**src/rtl/pc_sequencer_if.sv**
```systemverilog
// Handshake/bus bundle between the PC sequencer and its neighbours
// (main control, hazard unit, branch logic, PC register).
interface pc_sequencer_if #(
  parameter int ADDR_W = 16
);
  logic              halt_req;
  logic              resume;
  logic              hazard_stall;
  logic              imem_ready;
  logic              jmp_valid;
  logic [ADDR_W-1:0] jmp_target;
  logic              br_taken;
  logic [ADDR_W-1:0] br_target;
  logic [ADDR_W-1:0] pc_current;
  logic [ADDR_W-1:0] next_address;
  logic              pc_halt;
  logic              pc_stall;
  logic              flush_if;
  logic              flush_id;
  logic              align_err;
  logic [2:0]        seq_state;

  modport master (
    output halt_req, resume, hazard_stall, imem_ready,
    output jmp_valid, jmp_target, br_taken, br_target, pc_current,
    input  next_address, pc_halt, pc_stall, flush_if, flush_id,
    input  align_err, seq_state
  );

  modport slave (
    input  halt_req, resume, hazard_stall, imem_ready,
    input  jmp_valid, jmp_target, br_taken, br_target, pc_current,
    output next_address, pc_halt, pc_stall, flush_if, flush_id,
    output align_err, seq_state
  );
endinterface

```
**src/rtl/pc_sequencer.sv**
```systemverilog
// Program-counter sequencer: picks the next fetch address each cycle and drives
// the PC register halt/stall controls plus IF/ID flush pulses after redirects.
module pc_sequencer #(
  parameter int                ADDR_W       = 16,
  parameter int                PC_INC       = 2,
  parameter int                FLUSH_CYCLES = 2,
  parameter logic [ADDR_W-1:0] RESET_VECTOR = {ADDR_W{1'b0}}
) (
  input logic           clk,
  input logic           rst,
  pc_sequencer_if.slave bus
);

  typedef enum logic [2:0] {
    ST_BOOT     = 3'd0,
    ST_RUN      = 3'd1,
    ST_MEM_WAIT = 3'd2,
    ST_FLUSH    = 3'd3,
    ST_HALTED   = 3'd4
  } state_t;

  localparam logic [ADDR_W-1:0] INC_V    = ADDR_W'(PC_INC);
  localparam logic [2:0]        CNT_LOAD = 3'(FLUSH_CYCLES - 1);
  // With a single bubble the redirect cycle itself is the whole flush.
  localparam state_t            REDIR_ST = (FLUSH_CYCLES > 1) ? ST_FLUSH : ST_RUN;

  state_t            state_r, state_nxt;
  logic [2:0]        cnt_r, cnt_nxt;
  logic              align_r, align_nxt;
  logic [ADDR_W-1:0] next_address_s;
  logic              halt_s, stall_s, flush_s;
  logic              redirect_s;
  logic [ADDR_W-1:0] target_s;
  logic [ADDR_W-1:0] seq_addr_s;

  assign redirect_s = bus.jmp_valid | bus.br_taken;
  assign target_s   = bus.jmp_valid ? bus.jmp_target : bus.br_target;
  assign seq_addr_s = bus.pc_current + INC_V;

  // State, bubble counter and alignment flag registers.
  always_ff @(posedge clk or negedge rst) begin
    if (!rst) begin
      state_r <= ST_BOOT;
      cnt_r   <= 3'd0;
      align_r <= 1'b0;
    end else begin
      state_r <= state_nxt;
      cnt_r   <= cnt_nxt;
      align_r <= align_nxt;
    end
  end

  // Next-state and combinational PC-register controls.
  always_comb begin
    state_nxt      = state_r;
    cnt_nxt        = cnt_r;
    align_nxt      = 1'b0;
    next_address_s = bus.pc_current;
    halt_s         = 1'b0;
    stall_s        = 1'b0;
    flush_s        = 1'b0;
    case (state_r)
      ST_BOOT: begin
        next_address_s = RESET_VECTOR;
        stall_s        = 1'b1;
        state_nxt      = ST_RUN;
      end
      ST_HALTED: begin
        halt_s = 1'b1;
        if (bus.resume && !bus.halt_req) begin
          state_nxt = ST_RUN;
        end else begin
          state_nxt = ST_HALTED;
        end
      end
      // MEM_WAIT shares RUN's rules: a ready memory simply falls through them.
      ST_RUN, ST_MEM_WAIT, ST_FLUSH: begin
        if (bus.halt_req) begin
          halt_s    = 1'b1;
          state_nxt = ST_HALTED;
        end else if (redirect_s) begin
          next_address_s = {target_s[ADDR_W-1:1], 1'b0};
          align_nxt      = target_s[0];
          flush_s        = 1'b1;
          cnt_nxt        = CNT_LOAD;
          state_nxt      = REDIR_ST;
        end else if (state_r == ST_FLUSH) begin
          flush_s        = 1'b1;
          next_address_s = seq_addr_s;
          cnt_nxt        = cnt_r - 3'd1;
          if (cnt_r <= 3'd1) begin
            state_nxt = ST_RUN;
          end else begin
            state_nxt = ST_FLUSH;
          end
        end else if (!bus.imem_ready) begin
          stall_s   = 1'b1;
          state_nxt = ST_MEM_WAIT;
        end else if (bus.hazard_stall) begin
          stall_s   = 1'b1;
          state_nxt = ST_RUN;
        end else begin
          next_address_s = seq_addr_s;
          state_nxt      = ST_RUN;
        end
      end
      default: begin
        next_address_s = RESET_VECTOR;
        stall_s        = 1'b1;
        state_nxt      = ST_BOOT;
        cnt_nxt        = 3'd0;
      end
    endcase
  end

  assign bus.next_address = next_address_s;
  assign bus.pc_halt      = halt_s;
  assign bus.pc_stall     = stall_s;
  assign bus.flush_if     = flush_s;
  assign bus.flush_id     = flush_s;
  assign bus.align_err    = align_r;
  assign bus.seq_state    = state_r;

endmodule

```
**src/flat_wrapper.sv**
```systemverilog
// flat-port wrapper written by rule: the top's interface ports become plain ports
module pc_sequencer_flat 
#(
  parameter int                ADDR_W       = 16,
  parameter int                PC_INC       = 2,
  parameter int                FLUSH_CYCLES = 2,
  parameter logic [ADDR_W-1:0] RESET_VECTOR = {ADDR_W{1'b0}}
)
  (clk, rst, bus_halt_req, bus_resume, bus_hazard_stall, bus_imem_ready, bus_jmp_valid, bus_jmp_target, bus_br_taken, bus_br_target, bus_pc_current, bus_next_address, bus_pc_halt, bus_pc_stall, bus_flush_if, bus_flush_id, bus_align_err, bus_seq_state);
  pc_sequencer_if #(.ADDR_W(ADDR_W)) bus_i ();
  input logic clk;
  input logic rst;
  input wire logic [$bits(bus_i.halt_req)-1:0] bus_halt_req;
  input wire logic [$bits(bus_i.resume)-1:0] bus_resume;
  input wire logic [$bits(bus_i.hazard_stall)-1:0] bus_hazard_stall;
  input wire logic [$bits(bus_i.imem_ready)-1:0] bus_imem_ready;
  input wire logic [$bits(bus_i.jmp_valid)-1:0] bus_jmp_valid;
  input wire logic [$bits(bus_i.jmp_target)-1:0] bus_jmp_target;
  input wire logic [$bits(bus_i.br_taken)-1:0] bus_br_taken;
  input wire logic [$bits(bus_i.br_target)-1:0] bus_br_target;
  input wire logic [$bits(bus_i.pc_current)-1:0] bus_pc_current;
  output wire logic [$bits(bus_i.next_address)-1:0] bus_next_address;
  output wire logic [$bits(bus_i.pc_halt)-1:0] bus_pc_halt;
  output wire logic [$bits(bus_i.pc_stall)-1:0] bus_pc_stall;
  output wire logic [$bits(bus_i.flush_if)-1:0] bus_flush_if;
  output wire logic [$bits(bus_i.flush_id)-1:0] bus_flush_id;
  output wire logic [$bits(bus_i.align_err)-1:0] bus_align_err;
  output wire logic [$bits(bus_i.seq_state)-1:0] bus_seq_state;
  assign bus_i.halt_req = bus_halt_req;
  assign bus_i.resume = bus_resume;
  assign bus_i.hazard_stall = bus_hazard_stall;
  assign bus_i.imem_ready = bus_imem_ready;
  assign bus_i.jmp_valid = bus_jmp_valid;
  assign bus_i.jmp_target = bus_jmp_target;
  assign bus_i.br_taken = bus_br_taken;
  assign bus_i.br_target = bus_br_target;
  assign bus_i.pc_current = bus_pc_current;
  assign bus_next_address = bus_i.next_address;
  assign bus_pc_halt = bus_i.pc_halt;
  assign bus_pc_stall = bus_i.pc_stall;
  assign bus_flush_if = bus_i.flush_if;
  assign bus_flush_id = bus_i.flush_id;
  assign bus_align_err = bus_i.align_err;
  assign bus_seq_state = bus_i.seq_state;
  pc_sequencer #(.ADDR_W(ADDR_W), .PC_INC(PC_INC), .FLUSH_CYCLES(FLUSH_CYCLES), .RESET_VECTOR(RESET_VECTOR)) u_core (.clk(clk), .rst(rst), .bus(bus_i));
endmodule
```
**config.mk**
```make
export PLATFORM = asap7
export DESIGN_NAME = pc_sequencer_flat
export DESIGN_NICKNAME = d
export VERILOG_FILES = /design/src/rtl/pc_sequencer_if.sv /design/src/rtl/pc_sequencer.sv /design/src/flat_wrapper.sv
export SDC_FILE = /design/constraint.sdc
export NUM_CORES = 1
export LEC_CHECK = 0
export BUFFER_PORTS_ARGS = -buffer_cell BUFx4_ASAP7_75t_R
export CORE_MARGIN = 1
export CORE_UTILIZATION = 25
export CORNER = TC
export CTS_CLUSTER_SIZE = 40
export DETAILED_ROUTE_END_ITERATION = 8
export PLACE_DENSITY = 0.48
export SYNTH_ARGS = -nofsm -noshare
export SYNTH_HDL_FRONTEND = slang
export SYNTH_SLANG_ARGS = --single-unit
```
**constraint.sdc**
```tcl
# times in ps, capacitances in fF
create_clock -name clk -period 390 [get_ports clk]
set_clock_uncertainty 10 [all_clocks]
set_input_delay 78 -clock clk [delete_from_list [all_inputs] [get_ports clk]]
set_output_delay 78 -clock clk [all_outputs]
set_load 1 [all_outputs]
```
==> summary.md, run 1 <==
| Metric | Value |
|---|---|
| Rows | 31 |
| Final-report hold violation count | 0 |
| Final max-slew violation count | 0 |
| Drt initial violations | 40 |
| Core Area | 72.3 sq um |
| Hold crit path type | primary input to asynchronous set/reset pin |
| RSZ-0062 raised after global routing | true |
| Clock transition at path regs | 15 ps |
| Final period util | 1.01 |
| Area grow syn2layout | 67.2% |
| Rel. slew slack | 0.795 |
| Hpwl dp | 543 um |
| Top delay family on crit path | compound AO/OA/AOI/OAI gates |
| Final setup viols | 1 |
| CTS Buf Count | 3 |
| VDD IR-drop max | 1.95 mV |
| Avg Cell Area, Syn | 0.114 sq um |
| # DRC | 0 |
| Tmin final | 394 ps |
| Fmax | 2540 MHz |
| Post-layout power | 0.326 mW |
| Overall Global Routing Usage | 0.0733 |
| Die area | 114 sq um |
| Post-route ant nets | 0 |
| Largest net degree at the start of global routing | 14 |
| Fin worst setup slack | -4.42 ps |
| Clock Sinks | 7 |
| Worst endpoint data arrival time | 306 ps |
| Register area share after synthesis | 0.140 |
| Power per cell area | 10,300 mW/mm^2 |
| FF/Latch Area | 2.65 sq um |
| Leak Pwr | 28.0 nW |
| Antenna cell count | 0 |
| Routed length per instance | 2.07 um |
| Area of the multi-input gates | 14.5 sq um |
| Final WL | 694 um |
| Fraction of layout cells with a size suffix above 1 | 0.566 |
| Violated checks | negative setup slack |
| Worst Reg2Reg Path Length in Cells | 6 |
| Post-Syn Instances | 166 |
| Clk root buf | BUFx2 |
| CP required | 302 ps |
| Top cells by count, synth | AO21x1 (18), INVx1 (14), AO32x1 (11), AND3x1 (9) |
| Ranking of synthesized cells by area | DFFASRHQNx1 (14%), AO21x1 (8.3%), AO32x1 (6.8%) |
| Post-synthesis cell area | 18.9 sq um |
| First-pass GRT wire length | 1050 um |
| Yosys top cell area share | 0.140 |
| Crit path kind | flip-flop to primary output |
| Maxcap violations | 0 |
| Slowest stage delay, CP | 72 ps |
| Ys flop type | DFFASRHQNx1 |
| FF-to-FF End | u_core.cnt_r[0] |
| Drt first pass iters | 2 |
| Die height | 10.7 um |
| Ys async rst share | 1.00 |
| Yosys top cell by area | DFFASRHQNx1 |
| Setup TNS | -4.42 ps |
| Via Count | 2,225 |
| Critical Path End Type | primary output |
| Buf/Inv on CP | 2 |
| Initial core utilization | 0.261 |
| Clock buffer depth | 2 |
| Maximum fanout along the worst path | 7 |
| Yosys warning total | 1 |
| Vias in the first global route | 2,184 |
| CP Cell Sequence | INVx2, AO32x2, AND4x2, XOR2x2, AO222x2, BUFx6f |
| TritonCTS clock tree | built |
| Outcome | finished, violations left |
| Netlist cell types | 39 |
| Fill cells | 403 |
| RePlAce Congestion | 0.569 |
| Most common cell in the netlist | AO21x1 |
| IO Port Bufs | 79 |
| Worst-Skew Late Latency | 37 ps |
| I/O Pins | 80 |
| R2R setup slack | 132 ps |
| Clock H-tree levels | 1 |
| Layout Nets | 331 |
| Critical Path Source Type | flip-flop |
| CP max-delay cell | DFFASRHQNx1 |
| Reg-to-reg startpoint | u_core.bus.seq_state[0] |
| Worst slew pin tran | 65.5 ps |
| Number of synthesized register bits | 7 |
| Die width | 10.7 um |
| Via density | 6.62 |
| GR Overflow Total | 0 |
worst max-delay path by stage:
stage                      endpoint  depth (start not counted)  slack, ps                     from
2_1_floorplan  bus_next_address[15]                          7         48  u_core.bus.seq_state[0]
6_report        bus_next_address[4]                          6         -4  u_core.bus.seq_state[1]
5_1_grt        bus_next_address[15]                          8        -11  u_core.bus.seq_state[0]
4_1_cts         bus_next_address[4]                          6         -5  u_core.bus.seq_state[1]
3_3_place_gp    bus_next_address[4]                          7          3         bus_hazard_stall
3_5_place_dp    bus_next_address[4]                          7          3         bus_hazard_stall
state kept, by name (all words and copies together) (netlist names):
name	cells
u_core.bus.seq_state	3
u_core.cnt_r	3
u_core.bus.align_err	1
per-stage QoR:
| step | area [sq um] | std cells | util | worst slack, ps | hold slack, ps |
|---|---|---|---|---|---|
| finish | 31.6 | 336 | 0.437 | -4.42 | 27.0 |
| global route | 31.6 | 336 | 0.437 | -11.3 | 25.0 |
| CTS | 31.3 | 335 | 0.432 | -4.86 | 26.5 |
| detailed placement | 30.1 | 326 | 0.416 | 3.09 | 52.3 |
| global placement | 30.1 | 326 | 0.416 | 3.22 | 53.2 |
| floorplan | 19.2 | 172 | - | 48.3 | 46.8 |
worst reg2reg max path: stages, from the launching register on:
cell	delay, ps
DFFASRHQNx1	74
NAND2x1	31
AND3x4	37
BUFx3	23
OA21x2	28
OA21x2	23
AO21x1	15
power breakdown:
group / internal (mW) / switching [mW]
registers: 0.0299 / 0.00885
logic: 0.155 / 0.113
clock network: 0.0103 / 0.00802
kinds of logic (layout without fill, tap and decap cells):
family	Yosys count	count (layout)	synth area share
compound gates	71	72	0.437
simple gates	53	53	0.275
buf+inv	30	131	0.109
flops	7	7	0.140
xor+xnor	4	4	0.0355
other cells	1	7	0.00231
layer usage:
metal,up-vias,wire (um),GRT usage
M1,858,-,-
M2,1178,260,0.154
M3,149,325,0.151
M4,40,77,0.0307
M5,0,31,0.0188
M6,0,0,0
M7,-,0,0
cell usage in the layout, fill, tap and decap left out, drive strengths merged:
cell / Yosys / layout
BUF: 12 / 113
AO21: 18 / 18
INV: 18 / 18
AO32: 12 / 13
AND4: 11 / 11
AND3: 9 / 9
NOR2: 7 / 7
OA21: 7 / 7
AO221: 7 / 7
OAI21: 7 / 7
DFFASRHQN: 7 / 7
TIEHI: 1 / 7
NAND2: 7 / 7
AND2: 7 / 7
AO22: 5 / 5
OA211: 4 / 4
AOI21: 4 / 4
OR3: 4 / 4
AND5: 4 / 4
OR2: 3 / 3
AO222: 3 / 3
XOR2: 3 / 3
AOI22: 1 / 1
XNOR2: 1 / 1
AO33: 1 / 1
OAI22: 1 / 1
AOI211: 1 / 1
OR5: 1 / 1
repair_timing:
item | 4_1_cts | 5_1_grt
hold buffers | 0 | 0
setup endpoints to repair | 14 | 15
pin swaps | 12 | 15
resized for setup | 11 | 12
cloned | 1 | 0
setup buffers | 4 | 1
area by class of cell:
class / count / area share
sequential: 7 / 0.0839
multi-input combinational: 129 / 0.459
tie: 7 / 0.00968
timing repair buffer: 109 / 0.353
clock buffer: 4 / 0.00922
tap: 62 / 0.0572
inverter: 18 / 0.0281
Note: power is estimated with default switching activity, not from simulation.
==> run 2: changes to the inputs <==
- SETUP_SLACK_MARGIN: default -> 2.0
==> run 2 against run 1 <==
The run still ends with negative setup slack unresolved. Largest power group unchanged. Routed wire length is 0.58% higher. Total power rose by 1.7%. Largest cell class unchanged. Combinational power is 2% higher. Non-clock buffer count increased by 2.
==> summary.md, run 2 (synthesized netlist as in run 1, its figures left out) <==
| Metric | Value |
|---|---|
| Maximum fanout along the worst path | 7 (unchanged) |
| Final WL | 698 um (+0.58%) |
| CTS Buf Count | 3 (unchanged) |
| Post-route ant nets | 0 (unchanged) |
| Fmax | 2530 MHz (-0.27%) |
| Die width | 10.7 um (unchanged) |
| R2R setup slack | 119 ps (-13 ps) |
| Most used routing layer | M2 |
| GR Overflow Total | 0 (unchanged) |
| Worst-Skew Late Latency | 37 ps (about the same) |
| Post-layout power | 0.331 mW (+1.7%) |
| Rows | 31 (unchanged) |
| M3 Usage GRT | 0.151 (+0.000553) |
| Clock transition at path regs | 15 ps (about the same) |
| Drt initial violations | 31 (-23%) |
| Via Count | 2,262 (+1.7%) |
| Tmin final | 395 ps (+1.07 ps) |
| Setup TNS | -6.08 ps (-1.66 ps) |
| Final-report hold violation count | 0 (unchanged) |
| # DRC | 0 (unchanged) |
| M2 Wirelength | 260 um (unchanged) |
| Clock H-tree levels | 1 (unchanged) |
| Comb power frac | 0.827 (+0.002) |
| Clock Sinks | 7 (unchanged) |
| I/O Pins | 80 (unchanged) |
| Sw Pwr | 0.132 mW (+1.5%) |
| Core Area | 72.3 sq um (unchanged) |
| Overall Global Routing Usage | 0.0736 (+0.000316) |
| GR Util M2 | 0.155 (+0.000644) |
| Dpl cell area | 30.1 sq um (unchanged) |
| Leak Pwr | 28.3 nW (+1.0%) |
| Antenna cell count | 0 (unchanged) |
| Critical Path Source Type | flip-flop |
| DR WL M4 | 76 um (-1.3%) |
| Clock buffer depth | 2 (unchanged) |
| Drt first pass iters | 4 (+2) |
| RePlAce Congestion | 0.569 (unchanged) |
| Final max-slew violation count | 0 (unchanged) |
| Clk root buf | BUFx2 |
| Fraction of layout cells with a size suffix above 1 | 0.569 (+0.00315) |
| Final instance area | 31.8 sq um (+0.65%) |
| Commonest non-fill, non-tap cell in the layout | BUFx4 |
| Area grow syn2layout | 68.3% |
| Maxcap violations | 0 (unchanged) |
| Routed wl M3 | 329 um (+1.2%) |
| Crit path kind | flip-flop to primary output |
| Initial core utilization | 0.261 (unchanged) |
| Internal | 0.199 mW (+1.7%) |
| Outcome | finished, violations left |
| Die area | 114 sq um (unchanged) |
| Switch share | 0.400 (-0.000543) |
| CP required | 302 ps (about the same) |
| Place WS | 3.09 ps (unchanged) |
| Most frequent cells in the layout | BUFx4 (66), BUFx3 (27), AO21x1 (18) |
| Largest net degree at the start of global routing | 14 (unchanged) |
| Hold crit path type | primary input to asynchronous set/reset pin |
| IO Port Bufs | 79 (unchanged) |
| Violated checks | negative setup slack |
| RSZ-0062 raised after global routing | true |
| First-pass GRT wire length | 1060 um (+0.76%) |
| Fin worst setup slack | -5.49 ps (-1.07 ps) |
| Routed length per instance | 2.07 um (about the same) |
| M4 usage | 0.0310 (+0.000361) |
| Layout Nets | 333 (+0.60%) |
| Final period util | 1.01 (+0.00273) |
| TritonCTS clock tree | built |
| Sequential share of power | 0.117 (-0.002) |
| Critical Path End Type | primary output |
| Clk network pwr share | 0.055 (about the same) |
| Rel. slew slack | 0.792 (-0.00309) |
| Hold buffer count at cts | 0 (unchanged) |
| Hpwl dp | 543 um (unchanged) |
| Final setup viols | 2 (+1) |
| Power per cell area | 10,400 mW/mm^2 (+1.0%) |
| VDD IR-drop max | 1.97 mV (+1.0%) |
| Die height | 10.7 um (unchanged) |
| Vias in the first global route | 2,202 (+0.82%) |
| Via density | 6.69 (+1.1%) |
| Worst slew pin tran | 66.5 ps (+0.990 ps) |
| Worst endpoint data arrival time | 307 ps (about the same) |
| Hold WS | 27.0 ps (+0.0145 ps) |
## run 2: changes by cell type in the layout (fill, tap and decap cells not counted)
cell	change
BUFx3	+1
BUFx4f	+1
## run 2: path summary, 6_finish.rpt
| check | startpoint | end | cells after the start |
|---|---|---|---|
| setup reg to reg | u_core.bus.seq_state[0] | u_core.cnt_r[2] | 6 |
| hold reg to reg | u_core.cnt_r[1] | u_core.cnt_r[1] | 1 |
| hold / removal | rst | u_core.bus.align_err | 1 |
| max in group asynchronous | rst | u_core.bus.seq_state[0] | 1 |
| min in group clk | bus_resume | u_core.bus.seq_state[2] | 2 |
| setup / recovery | u_core.bus.seq_state[1] | bus_next_address[4] | 6 |
## run 2: area by class of cell
type                       count  area [sq um]
tap                           62          1.81
fill                         405          40.5
multi-input combinational    129          14.5
sequential                     7          2.65
clock buffer                   4         0.292
tie                            7         0.306
inverter                      18         0.889
timing repair buffer         111          11.4
## run 2: worst max-delay path, stage by stage (launching register included)
cell and delay [ps]:
DFFASRHQNx1 72, INVx2 21, AO32x2 47, AND4x2 41
XOR2x2 27, AO222x2 42, BUFx6f 18
## run 2: routing by layer
metal  up-vias  part of all wire
M1         862                 -
M5           0             0.046
M2        1216              0.37
M7           -                 0
M6           0                 0
M4          40              0.11
M3         144              0.47
## run 2: power groups by stage
stage               clock network [mW]  registers [mW]  logic [mW]
detailed placement                   0          0.0387       0.245
global route                    0.0197          0.0394       0.286
global placement                     0          0.0385       0.246
CTS                             0.0186          0.0388       0.270
finish                          0.0184          0.0388       0.274
floorplan                            0          0.0398       0.145
## run 2: repair_timing
item | CTS | global route
hold endpoints to repair | 0 | 0
setup buffers | 7 | 0
gates resized for setup | 13 | 11
cloned | 1 | 0
endpoints found under the setup margin | 14 | 15
pin swaps | 15 | 15
## run 2: through the flow
stage | utilization | std cells
after floorplan | - | 172
after global placement | 0.416 | 326
after detailed placement | 0.416 | 326
after CTS | 0.436 | 338
after global routing | 0.440 | 338
final | 0.440 | 338
